==> src/rtl/bus_pkg.sv <==
// Shared definitions for the bus fabric: bus-cycle phase names, lock-tracker
// state encodings and the multi-driver detection helper.
package bus_pkg;

  typedef enum logic [2:0] {
    PH_A1 = 3'd0,
    PH_A2 = 3'd1,
    PH_A3 = 3'd2,
    PH_M1 = 3'd3,
    PH_M2 = 3'd4,
    PH_X1 = 3'd5,
    PH_X2 = 3'd6,
    PH_X3 = 3'd7
  } phase_e;

  typedef enum logic [1:0] {
    ST_UNLOCKED = 2'd0,
    ST_LOCKING  = 2'd1,
    ST_LOCKED   = 2'd2
  } lock_state_e;

  // Two or more bits set: clearing the lowest set bit still leaves something.
  function automatic logic multi_hot(input logic [15:0] v);
    return |(v & (v - 16'd1));
  endfunction

endpackage

==> src/rtl/bus_phase_tracker.sv <==
// Tracks the eight-phase CPU bus cycle, locking onto the sync strobe that
// marks phase A1 and flagging strobes that arrive out of place.
module bus_phase_tracker
  import bus_pkg::*;
(
  input  logic       clock,
  input  logic       reset_n,
  input  logic       halt,
  input  logic       sync,
  output logic [2:0] phase,
  output logic       locked,
  output logic       sync_err
);

  lock_state_e state_r;
  phase_e      phase_r;
  logic        locked_r;
  logic        sync_err_r;

  // Lock FSM with registered phase, lock flag and sync-error pulse.
  always_ff @(posedge clock or negedge reset_n) begin
    if (!reset_n) begin
      state_r    <= ST_UNLOCKED;
      phase_r    <= PH_A1;
      locked_r   <= 1'b0;
      sync_err_r <= 1'b0;
    end else begin
      sync_err_r <= 1'b0;
      if (!halt) begin
        case (state_r)
          ST_UNLOCKED: begin
            if (sync) begin
              phase_r <= PH_A2;
              state_r <= ST_LOCKING;
            end else begin
              phase_r <= PH_A1;
            end
          end
          ST_LOCKING: begin
            if (sync) begin
              phase_r <= PH_A2;
              if (phase_r == PH_A1) begin
                state_r  <= ST_LOCKED;
                locked_r <= 1'b1;
              end
            end else begin
              phase_r <= phase_e'(phase_r + 3'd1);
            end
          end
          ST_LOCKED: begin
            if (sync) begin
              phase_r <= PH_A2;
              if (phase_r != PH_A1) begin
                sync_err_r <= 1'b1;
                state_r    <= ST_LOCKING;
                locked_r   <= 1'b0;
              end
            end else if (phase_r == PH_A1) begin
              // Expected strobe missing: drop lock, phase parks at A1.
              state_r  <= ST_UNLOCKED;
              locked_r <= 1'b0;
            end else begin
              phase_r <= phase_e'(phase_r + 3'd1);
            end
          end
          default: begin
            state_r  <= ST_UNLOCKED;
            phase_r  <= PH_A1;
            locked_r <= 1'b0;
          end
        endcase
      end
    end
  end

  assign phase    = phase_r;
  assign locked   = locked_r;
  assign sync_err = sync_err_r;

endmodule

==> src/rtl/bus_fabric.sv <==
// Shared-bus fabric: lowest-index-wins resolution of agent drives, contention
// monitoring with sticky error/mask/count, and the bus-cycle phase tracker.
module bus_fabric
  import bus_pkg::*;
#(
  parameter int NUM_AGENTS = 8,
  parameter int WIDTH      = 4,
  parameter int CNT_W      = 8
) (
  input  logic                        clock,
  input  logic                        reset_n,
  input  logic                        halt,
  input  logic                        sync,
  input  logic [NUM_AGENTS*WIDTH-1:0] agent_data_o,
  input  logic [NUM_AGENTS-1:0]       agent_data_en,
  input  logic                        err_clear,
  output logic [WIDTH-1:0]            bus_data,
  output logic                        bus_valid,
  output logic [3:0]                  bus_owner,
  output logic [2:0]                  phase,
  output logic                        locked,
  output logic                        sync_err,
  output logic                        contention,
  output logic                        err_sticky,
  output logic [NUM_AGENTS-1:0]       conflict_mask,
  output logic [CNT_W-1:0]            conflict_count
);

  localparam logic [CNT_W-1:0] CNT_ONE = CNT_W'(1);

  logic [WIDTH-1:0]      bus_data_s;
  logic                  bus_valid_s;
  logic [3:0]            bus_owner_s;
  logic                  contention_s;
  logic                  contention_r;
  logic                  err_sticky_r;
  logic [NUM_AGENTS-1:0] conflict_mask_r;
  logic [CNT_W-1:0]      conflict_count_r;

  // Priority mux: scanning downward lets the lowest enabled index win last.
  always_comb begin
    bus_data_s  = {WIDTH{1'b0}};
    bus_valid_s = 1'b0;
    bus_owner_s = 4'd0;
    for (int i = NUM_AGENTS - 1; i >= 0; i--) begin
      bus_data_s  = agent_data_en[i] ? agent_data_o[i*WIDTH +: WIDTH] : bus_data_s;
      bus_owner_s = agent_data_en[i] ? 4'(i) : bus_owner_s;
      bus_valid_s = agent_data_en[i] | bus_valid_s;
    end
  end

  assign contention_s = multi_hot(16'(agent_data_en));

  // Contention record; a new contention takes precedence over err_clear.
  always_ff @(posedge clock or negedge reset_n) begin
    if (!reset_n) begin
      contention_r     <= 1'b0;
      err_sticky_r     <= 1'b0;
      conflict_mask_r  <= {NUM_AGENTS{1'b0}};
      conflict_count_r <= {CNT_W{1'b0}};
    end else begin
      contention_r <= contention_s;
      if (contention_s) begin
        err_sticky_r    <= 1'b1;
        conflict_mask_r <= agent_data_en;
        if (err_clear) begin
          conflict_count_r <= CNT_ONE;
        end else if (!(&conflict_count_r)) begin
          conflict_count_r <= conflict_count_r + CNT_ONE;
        end
      end else if (err_clear) begin
        err_sticky_r     <= 1'b0;
        conflict_mask_r  <= {NUM_AGENTS{1'b0}};
        conflict_count_r <= {CNT_W{1'b0}};
      end
    end
  end

  bus_phase_tracker u_phase_tracker (
    .clock    (clock),
    .reset_n  (reset_n),
    .halt     (halt),
    .sync     (sync),
    .phase    (phase),
    .locked   (locked),
    .sync_err (sync_err)
  );

  assign bus_data       = bus_data_s;
  assign bus_valid      = bus_valid_s;
  assign bus_owner      = bus_owner_s;
  assign contention     = contention_r;
  assign err_sticky     = err_sticky_r;
  assign conflict_mask  = conflict_mask_r;
  assign conflict_count = conflict_count_r;

endmodule
==> config.mk <==
export PLATFORM = asap7
export DESIGN_NAME = bus_fabric
export DESIGN_NICKNAME = d
export VERILOG_FILES = /design/src/rtl/bus_pkg.sv /design/src/rtl/bus_phase_tracker.sv /design/src/rtl/bus_fabric.sv
export SDC_FILE = /design/constraint.sdc
export NUM_CORES = 1
export LEC_CHECK = 0
export BUFFER_PORTS_ARGS = -buffer_cell BUFx2_ASAP7_75t_R
export CAP_MARGIN = 20
export CORE_ASPECT_RATIO = 0.75
export CORE_MARGIN = 1.2
export CORE_UTILIZATION = 40
export CORNER = BC
export DETAILED_ROUTE_END_ITERATION = 10
export HOLD_SLACK_MARGIN = 8.0
export PLACE_DENSITY = 0.79
export SYNTH_ARGS = -nofsm -noshare
export SYNTH_HDL_FRONTEND = slang
export SYNTH_SLANG_ARGS = --single-unit
==> constraint.sdc <==
# times in ps, capacitances in fF
create_clock -name clock -period 220 [get_ports clock]
set_input_delay 44 -clock clock [delete_from_list [all_inputs] [get_ports clock]]
set_output_delay 44 -clock clock [all_outputs]
set_load 0.5 [all_outputs]
==> results of run 1 <==
==> cell families (layout without fill, tap and decap cells) <==
kind of cell	Yosys count	in the layout	share of synthesized area
simple gates	54	54	0.192
compound gates	71	71	0.313
buf+inv	53	127	0.115
flops	25	25	0.365
other cells	2	26	0.00337
xor+xnor	2	2	0.0124
==> Yosys cell counts <==
master,count,area [µm²]
AO22x1,2,0.262
BUFx2,6,0.437
XNOR2x2,1,0.160
AND5x1,1,0.117
DFFASRHQNx1,25,9.48
OR5x1,2,0.233
OR4x1,7,0.714
AND4x1,1,0.102
TIEHIx1,1,0.0437
AOI211x1,1,0.175
AOI221x1,1,0.204
OR3x1,6,0.525
AND2x2,5,0.437
OA222x2,3,0.525
BUFx4f,1,0.117
XOR2x2,1,0.160
TIELOx1,1,0.0437
AOI21x1,6,0.700
NOR2x2,1,0.146
NAND2x1,7,0.612
INVx4,1,0.0875
AO21x1,16,1.40
BUFx6f,1,0.146
AO221x1,3,0.437
OR2x2,5,0.437
NOR2x1,6,0.525
AND3x1,13,1.14
INVx1,38,1.66
AO21x2,6,0.612
BUFx3,6,0.525
OA22x2,4,0.583
OA211x2,9,1.05
OAI21x1,8,0.933
OA21x2,11,1.12
AO32x1,1,0.117
==> flip-flops by register name, indices dropped and copies added (netlist names) <==
signal,flops
conflict_count,8
conflict_mask,8
u_phase_tracker.phase,3
u_phase_tracker.state_r,2
contention,1
err_sticky,1
u_phase_tracker.locked,1
u_phase_tracker.sync_err,1
==> worst max-delay path, delay by kind of cell <==
family	cells	cell delay (ps)
buffers and inverters	3	49
AO/OA/AOI/OAI	4	78
==> final cells by class <==
type	instances	area [µm²]
clock buffers	4	0.292
fillers	357	28.5
inverters	39	1.78
multi-input cells	127	13.4
flip-flops and latches	25	9.48
well taps	50	1.46
tie cells	26	1.14
repair buffers	84	6.28
==> how the worst max path moves through the flow <==
stage / cells past startpoint / slack [ps] / to / startpoint
2_1_floorplan: 6 / 22 / bus_data[1] / agent_data_en[4]
3_3_place_gp: 7 / 3 / bus_data[2] / agent_data_en[6]
3_5_place_dp: 7 / -0.4 / bus_data[2] / agent_data_en[6]
4_1_cts: 7 / 3 / bus_data[2] / agent_data_en[5]
5_1_grt: 7 / 0.8 / bus_data[2] / agent_data_en[4]
6_report: 7 / 4 / bus_data[2] / agent_data_en[4]
==> per-stage QoR <==
stage / total power [mW] / hold WS (ps) / utilization / setup TNS (ps) / instance area, µm²
floorplan: 0.356 / 27.1 / - / 0 / 27.0
finish: 0.484 / 12.8 / 0.543 / 0 / 33.9
CTS: 0.487 / 14.0 / 0.542 / 0 / 33.8
global placement: 0.410 / 41.2 / 0.538 / 0 / 33.5
global route: 0.506 / 11.7 / 0.543 / 0 / 33.9
detailed placement: 0.413 / 40.8 / 0.538 / -0.400 / 33.5
==> per-layer routing <==
layer,global-route usage,share of wire,routed length [µm],up-vias
M1,-,-,-,885
M2,0.149,0.35,214,1189
M3,0.128,0.45,279,157
M4,0.0250,0.10,62,62
M5,0.0348,0.099,61,0
M6,0,0,0,0
M7,0,0,0,-
==> power by group through the flow <==
stage / registers (mW) / clock network, mW / logic, mW
2_1_floorplan: 0.184 / 0 / 0.172
3_3_place_gp: 0.194 / 0 / 0.216
3_5_place_dp: 0.194 / 0 / 0.219
4_1_cts: 0.190 / 0.0773 / 0.219
5_1_grt: 0.193 / 0.0827 / 0.231
6_report: 0.190 / 0.0752 / 0.218
==> cell usage in the layout (no fill, tap or decap), types with 8 or more instances in the layout <==
master | synthesis | routed
TIEHIx1 | 1 | 25
BUFx3 | 6 | 11
DFFASRHQNx1 | 25 | 25
OA211x2 | 9 | 9
AND3x1 | 13 | 13
OA21x2 | 11 | 11
AO21x1 | 16 | 16
INVx1 | 38 | 36
BUFx2 | 6 | 77
OAI21x1 | 8 | 8
==> repair_timing <==
action                                  4_1_cts  5_1_grt
hold endpoints to repair                      0        0
endpoints found under the setup margin        1        2
setup buffers                                 0        0
resized for setup                             1        3
hold buffers                                  0        0
pin swaps                                     0        0
==> impl_metrics.toml, run 1 <==
[outcome]
status = "finished clean"

[grt]
grt_pass1_wl_um = 996
overflow = 0
track_usage = 0.0685
grt_start_max_net_pins = 26
grt_pass1_vias = 2193

[timing]
setup_viol = 0
finalCritPeriodShare = 0.983
fin_ws_ps = 3.64
slew_headroom = 0.740
drv_slew = 0
clock.fmax_mhz = 4620
fin_skew_ps = 4.19
min_period_ps = 216
hold_viol_final = 0
rsz0062_at_grt = "no"
worst_pin_slew_ps = 83.1

[detailed_routing]
wl_per_cell_um = 1.74
initialDrtViolationCount = 87
viasPerCell = 6.46
ant_nets = 0
num_vias = 2293
first_pass_iters = 4
drc = 0
routed_wl_um = 617

[layout]
stdcell_count = 355
area_growth_pct = 30.4
fin_nets = 351
num_antenna_cells = 0
drive_gt1_frac = 0.449

[synthesis]
ys.warnings.count = 1
syn_area_um2 = 26.0
ys_types = 35
synth_seq_cells = 25
yosysSeqAreaShare = 0.365
avgSynthCellArea_um2 = 0.125
syn_inst = 207

[setup_path]
crit_type = "input pin to output port"
start_kind = "input pin"
cpPeakStageDelay_ps = 25
cp.arrival_ps = 172
rr_worst_depth = 5
cpMaxStageDelayCell = "OA222x2"
r2r_slack_ps = 24
r2r_start = "conflict_count[1]"
crit_fanout = 8
r2r_end = "conflict_count[4]"
crit_required_ps = 176
crit_chain = "BUFx2 > INVx1 > OA21x2 > OA21x2 > OA211x2 > OA222x2 > BUFx2"
end_kind = "output port"

[floorplanning]
core-area_um2 = 62.3
start_util = 0.417
io_pins = 77
die_width_um = 11.7
fp-row-count = 25
die_area_um2 = 110
die_h_um = 9.38

[place]
hpwlAfterDp_um = 506
io_buffers = 75
dp_slack_ps = -0.400
placed_cells = 351
gp_congestion = 0.552

[power_and_ir_drop]
clkPwrFrac = 0.155
p_leak_nw = 17.1
p_sw_frac = 0.371
combPwrFrac = 0.451
switchingPower_mw = 0.179
p_per_area_nw_per_um2 = 14300
vdd_ir_drop_max_mv = 4.01
intPower_mw = 0.305
pwr-share-seq = 0.393

[clocking]
clock_path_buffers = 2
cts_buffers = 3
cts-root-buf = "BUFx2"
cts_tree = "built"
cts_htree_levels = 1
clock_sinks = 25
clkLatencyLatePin_ps = 37
clk_pin_slew_worst_paths_ps = 29

[hold_path]
hold_path_class = "input pin to asynchronous set/reset pin"

[job]
maxCapViolCount = 0
(Power assumes the default switching activity.)
==> inputs of run 2 (changes only) <==
--- a/config.mk
+++ b/config.mk
@@ -9,11 +9,11 @@
 export CAP_MARGIN = 20
 export CORE_ASPECT_RATIO = 0.75
 export CORE_MARGIN = 1.2
-export CORE_UTILIZATION = 40
+export CORE_UTILIZATION = 51
 export CORNER = BC
 export DETAILED_ROUTE_END_ITERATION = 10
 export HOLD_SLACK_MARGIN = 8.0
-export PLACE_DENSITY = 0.79
+export PLACE_DENSITY = 0.93
 export SYNTH_ARGS = -nofsm -noshare
 export SYNTH_HDL_FRONTEND = slang
 export SYNTH_SLANG_ARGS = --single-unit
==> constraint.sdc (replaced) <==
# times in ps, capacitances in fF
create_clock -name clock -period 220 [get_ports clock]
set_input_delay 44 -clock clock [delete_from_list [all_inputs] [get_ports clock]]
set_output_delay 44 -clock clock [all_outputs]
set_load 1 [all_outputs]
==> impl_metrics.toml, run 2 (synthesis gave the netlist of run 1 again) <==
[timing]
hold_slack_ps = 11.3
finalCritPeriodShare = 0.972
setup_viol = 0
hold_viol_final = 0
rsz0062_at_grt = "no"
fin_setup_tns_ps = 0
min_period_ps = 214
fin_ws_ps = 6.11
slew_headroom = 0.746
worst_pin_slew_ps = 81.2
fin_skew_ps = 3.91
drv_slew = 0
clock.fmax_mhz = 4680

[detailed_routing]
ant_nets = 0
drc = 0
routed_wl_um = 569
viasPerCell = 6.57
num_vias = 2299
wl_per_cell_um = 1.63
initialDrtViolationCount = 73
first_pass_iters = 2

[setup_path]
cp.arrival_ps = 170
end_kind = "output port"
crit_fanout = 8
start_kind = "input pin"
crit_required_ps = 176
crit_type = "input pin to output port"

[outcome]
status = "finished clean"

[power_and_ir_drop]
power_mw = 0.493
p_leak_nw = 17.1
vdd_ir_drop_max_mv = 6.18
p_per_area_nw_per_um2 = 14600

[floorplanning]
die_width_um = 10.6
io_pins = 77
fp-row-count = 22
die_h_um = 8.58
die_area_um2 = 91.3
core-area_um2 = 48.4
start_util = 0.536

[layout]
area_growth_pct = 30.0
layout.cells.most_common = "BUFx2"
num_antenna_cells = 0
fin_nets = 352
drive_gt1_frac = 0.454
fillerInstances = 266
mostFrequentLayoutCells = "BUFx2, INVx1, DFFASRHQNx1, TIEHIx1, AO21x1"

[place]
io_buffers = 75
dp_slack_ps = 3.42
hpwlAfterDp_um = 488
gp_congestion = 0.548

[grt]
use_m3 = 0.141
track_usage = 0.0758
overflow = 0
m2_usage = 0.167
grt_pass1_vias = 2183
grtUsagem4 = 0.0260
top_usage_layer = "M2"
grt_pass1_wl_um = 937
grt_start_max_net_pins = 26

[job]
maxCapViolCount = 0

[clocking]
clk_pin_slew_worst_paths_ps = 31
clkLatencyLatePin_ps = 37
cts_htree_levels = 1
cts_resized = 0
postCtsSetupBuffers = 0
hold_buffers = 0
cts_buffers = 3
cts_tree = "built"
clock_sinks = 25
clock_path_buffers = 2
cts-root-buf = "BUFx2"

[hold_path]
hold_path_class = "input pin to asynchronous set/reset pin"
## run 2: cell types whose count changed in the layout (fill, tap and decap cells not counted), sizes merged
cell	before	now
BUF	88	89
## run 2: worst max-delay path, cell delays in order
cell and delay [ps]:
BUFx2 19, BUFx3 20, OA211x2 22, OR3x1 21, AOI221x1 11, OA22x2 18, BUFx2 13
## run 2: final timing paths
check | startpoint | endpoint | slack [ps] | depth (start not counted)
max in group asynchronous | reset_n | u_phase_tracker.state_r[1] | 185 | 1
worst min register to register | u_phase_tracker.phase[2] | u_phase_tracker.phase[2] | 42 | 1
worst max-delay path | agent_data_en[6] | bus_data[3] | 6 | 7
min in group clock | err_clear | conflict_count[7] | 14 | 2
worst min-delay path | reset_n | conflict_count[5] | 11 | 1
worst max register to register | conflict_count[1] | conflict_count[2] | 25 | 5
## run 2: cell type report
class | instances | area (µm²) | share of cell area
Tie cell | 26 | 1.14 | 0.0337
Inverter | 39 | 1.79 | 0.0531
Sequential cell | 25 | 9.48 | 0.281
Tap cell | 44 | 1.28 | 0.0380
Timing Repair Buffer | 85 | 6.36 | 0.188
Clock buffer | 4 | 0.292 | 0.00864
Multi-Input combinational cell | 127 | 13.4 | 0.398
## run 2: through the flow
stage	cell area, µm²	util	cells
floorplan	27.0	-	231
global placement	33.4	0.690	346
detailed placement	33.4	0.690	346
CTS	33.7	0.696	350
global route	33.8	0.697	350
finish	33.8	0.697	350
## run 2: report_power, final
group / internal (mW) / total, mW / leakage, nW / switching [mW]
Combinational: 0.122 / 0.233 / 14.1 / 0.111
Sequential: 0.162 / 0.185 / 2.84 / 0.0222
Clock: 0.0245 / 0.0752 / 0.174 / 0.0507
## run 2: layer usage
layer	wire length [µm]	up-vias
M3	250	168
M2	195	1194
M5	50	0
M1	-	887
M6	0	0
M7	0	-
M4	72	50
==> inputs of run 3 (changes only) <==
--- a/config.mk
+++ b/config.mk
@@ -12,6 +12,7 @@
 export CORE_UTILIZATION = 51
 export CORNER = BC
 export DETAILED_ROUTE_END_ITERATION = 10
+export GPL_TIMING_DRIVEN = 0
 export HOLD_SLACK_MARGIN = 8.0
 export PLACE_DENSITY = 0.93
 export SYNTH_ARGS = -nofsm -noshare
==> impl_metrics.toml, run 3 (synthesis gave the netlist of run 1 again) <==
[timing]
slew_headroom = 0.738
worst_pin_slew_ps = 83.8
drv_slew = 0
clock.fmax_mhz = 4710
rsz0062_at_grt = "no"
min_period_ps = 212
fin_setup_tns_ps = 0
finalCritPeriodShare = 0.964
fin_skew_ps = 3.29
setup_viol = 0
hold_viol_final = 0

[grt]
grt_pass1_vias = 2078
m2_usage = 0.163
grt_start_max_net_pins = 26
top_usage_layer = "M2"
use_m3 = 0.145
grt_pass1_wl_um = 919
overflow = 0
track_usage = 0.0759
grtUsagem4 = 0.0268

[layout]
fin_area_um2 = 33.7
mostFrequentLayoutCells = "BUFx2, INVx1, DFFASRHQNx1, TIEHIx1, AO21x1"
layout.cells.most_common = "BUFx2"
num_antenna_cells = 0
fin_nets = 348
seq_area_um2 = 9.48
drive_gt1_frac = 0.447
fillerInstances = 266
multi_input_comb_area_um2 = 13.4
area_growth_pct = 29.7

[detailed_routing]
drc = 0
wl_per_cell_um = 1.69
num_vias = 2249
viasPerCell = 6.50
initialDrtViolationCount = 35
ant_nets = 0
first_pass_iters = 4
routed_wl_um = 584

[clocking]
postCtsSetupBuffers = 0
clock_sinks = 25
hold_buffers = 0
cts_tree = "built"
cts-root-buf = "BUFx2"
clkLatencyLatePin_ps = 37
clk_pin_slew_worst_paths_ps = 30
cts_htree_levels = 1
cts_buffers = 3
clock_path_buffers = 2

[setup_path]
crit_required_ps = 176
r2r_end = "conflict_count[2]"
r2r_slack_ps = 18
crit_fanout = 10
crit_type = "input pin to output port"
end_kind = "output port"
r2r_start = "conflict_count[0]"
start_kind = "input pin"
cp.arrival_ps = 168
startpoint = "agent_data_en[2]"
rr_worst_depth = 5

[place]
hpwlAfterDp_um = 482
gp_congestion = 0.543
dpl_cell_area_um2 = 33.3
io_buffers = 69

[floorplanning]
io_pins = 77
core-area_um2 = 48.4
die_h_um = 8.58
die_width_um = 10.6
fp-row-count = 22
die_area_um2 = 91.3
start_util = 0.536

[outcome]
status = "finished clean"

[power_and_ir_drop]
vdd_ir_drop_max_mv = 5.42
p_leak_nw = 17.0
p_per_area_nw_per_um2 = 15300

[job]
maxCapViolCount = 0

[hold_path]
hold_path_class = "input pin to asynchronous set/reset pin"
==> run 3: layout make-up <==
cell class / count / area share
multi-input cells: 127 / 0.399
flip-flops and latches: 25 / 0.281
repair buffers: 69 / 0.150
inverters: 39 / 0.0532
well taps: 44 / 0.0381
tie cells: 26 / 0.0338
plain buffers: 12 / 0.0312
clock buffers: 4 / 0.0134
==> run 3: metrics by stage <==
step	power [mW]	util	setup WS [ps]	cells	hold slack (ps)
floorplan	0.360	-	21.1	231	27.1
global route	0.535	0.695	4.16	346	12.6
finish	0.517	0.695	7.83	346	13.1
detailed placement	0.419	0.688	-8.01	344	42.2
global placement	0.415	0.688	-8.30	344	40.9
CTS	0.517	0.694	2.36	346	14.6
==> run 3: repair_timing <==
item / in CTS / in global routing
setup endpoints to repair: 3 / 3
hold endpoints to repair: 0 / 0
gates resized for setup: 2 / 3
==> run 3: metal layers <==
metal  wire [µm]  vias to the layer above
M3           268                      155
M6             0                        0
M7             0                        -
M2           198                     1163
M1             -                      879
M5            49                        0
M4            69                       52
==> run 3: power breakdown <==
group	switching [mW]	internal [mW]	total (mW)
logic	0.114	0.119	0.233
clock network	0.0516	0.0496	0.101
registers	0.0204	0.162	0.183
==> run 3: worst max path at each step <==
stage | to | slack [ps] | cells past startpoint
floorplan | bus_data[1] | 21 | 6
finish | bus_data[0] | 8 | 7
detailed placement | bus_data[2] | -8 | 8
global route | bus_data[3] | 4 | 7
global placement | bus_data[2] | -8 | 8
CTS | bus_data[2] | 2 | 7
==> run 3: worst max-delay path, cell delays in order <==
cell	delay, ps
BUFx2	12
BUFx3	19
INVx1	16
AND2x2	19
AO221x1	19
OA222x2	25
BUFx2	14
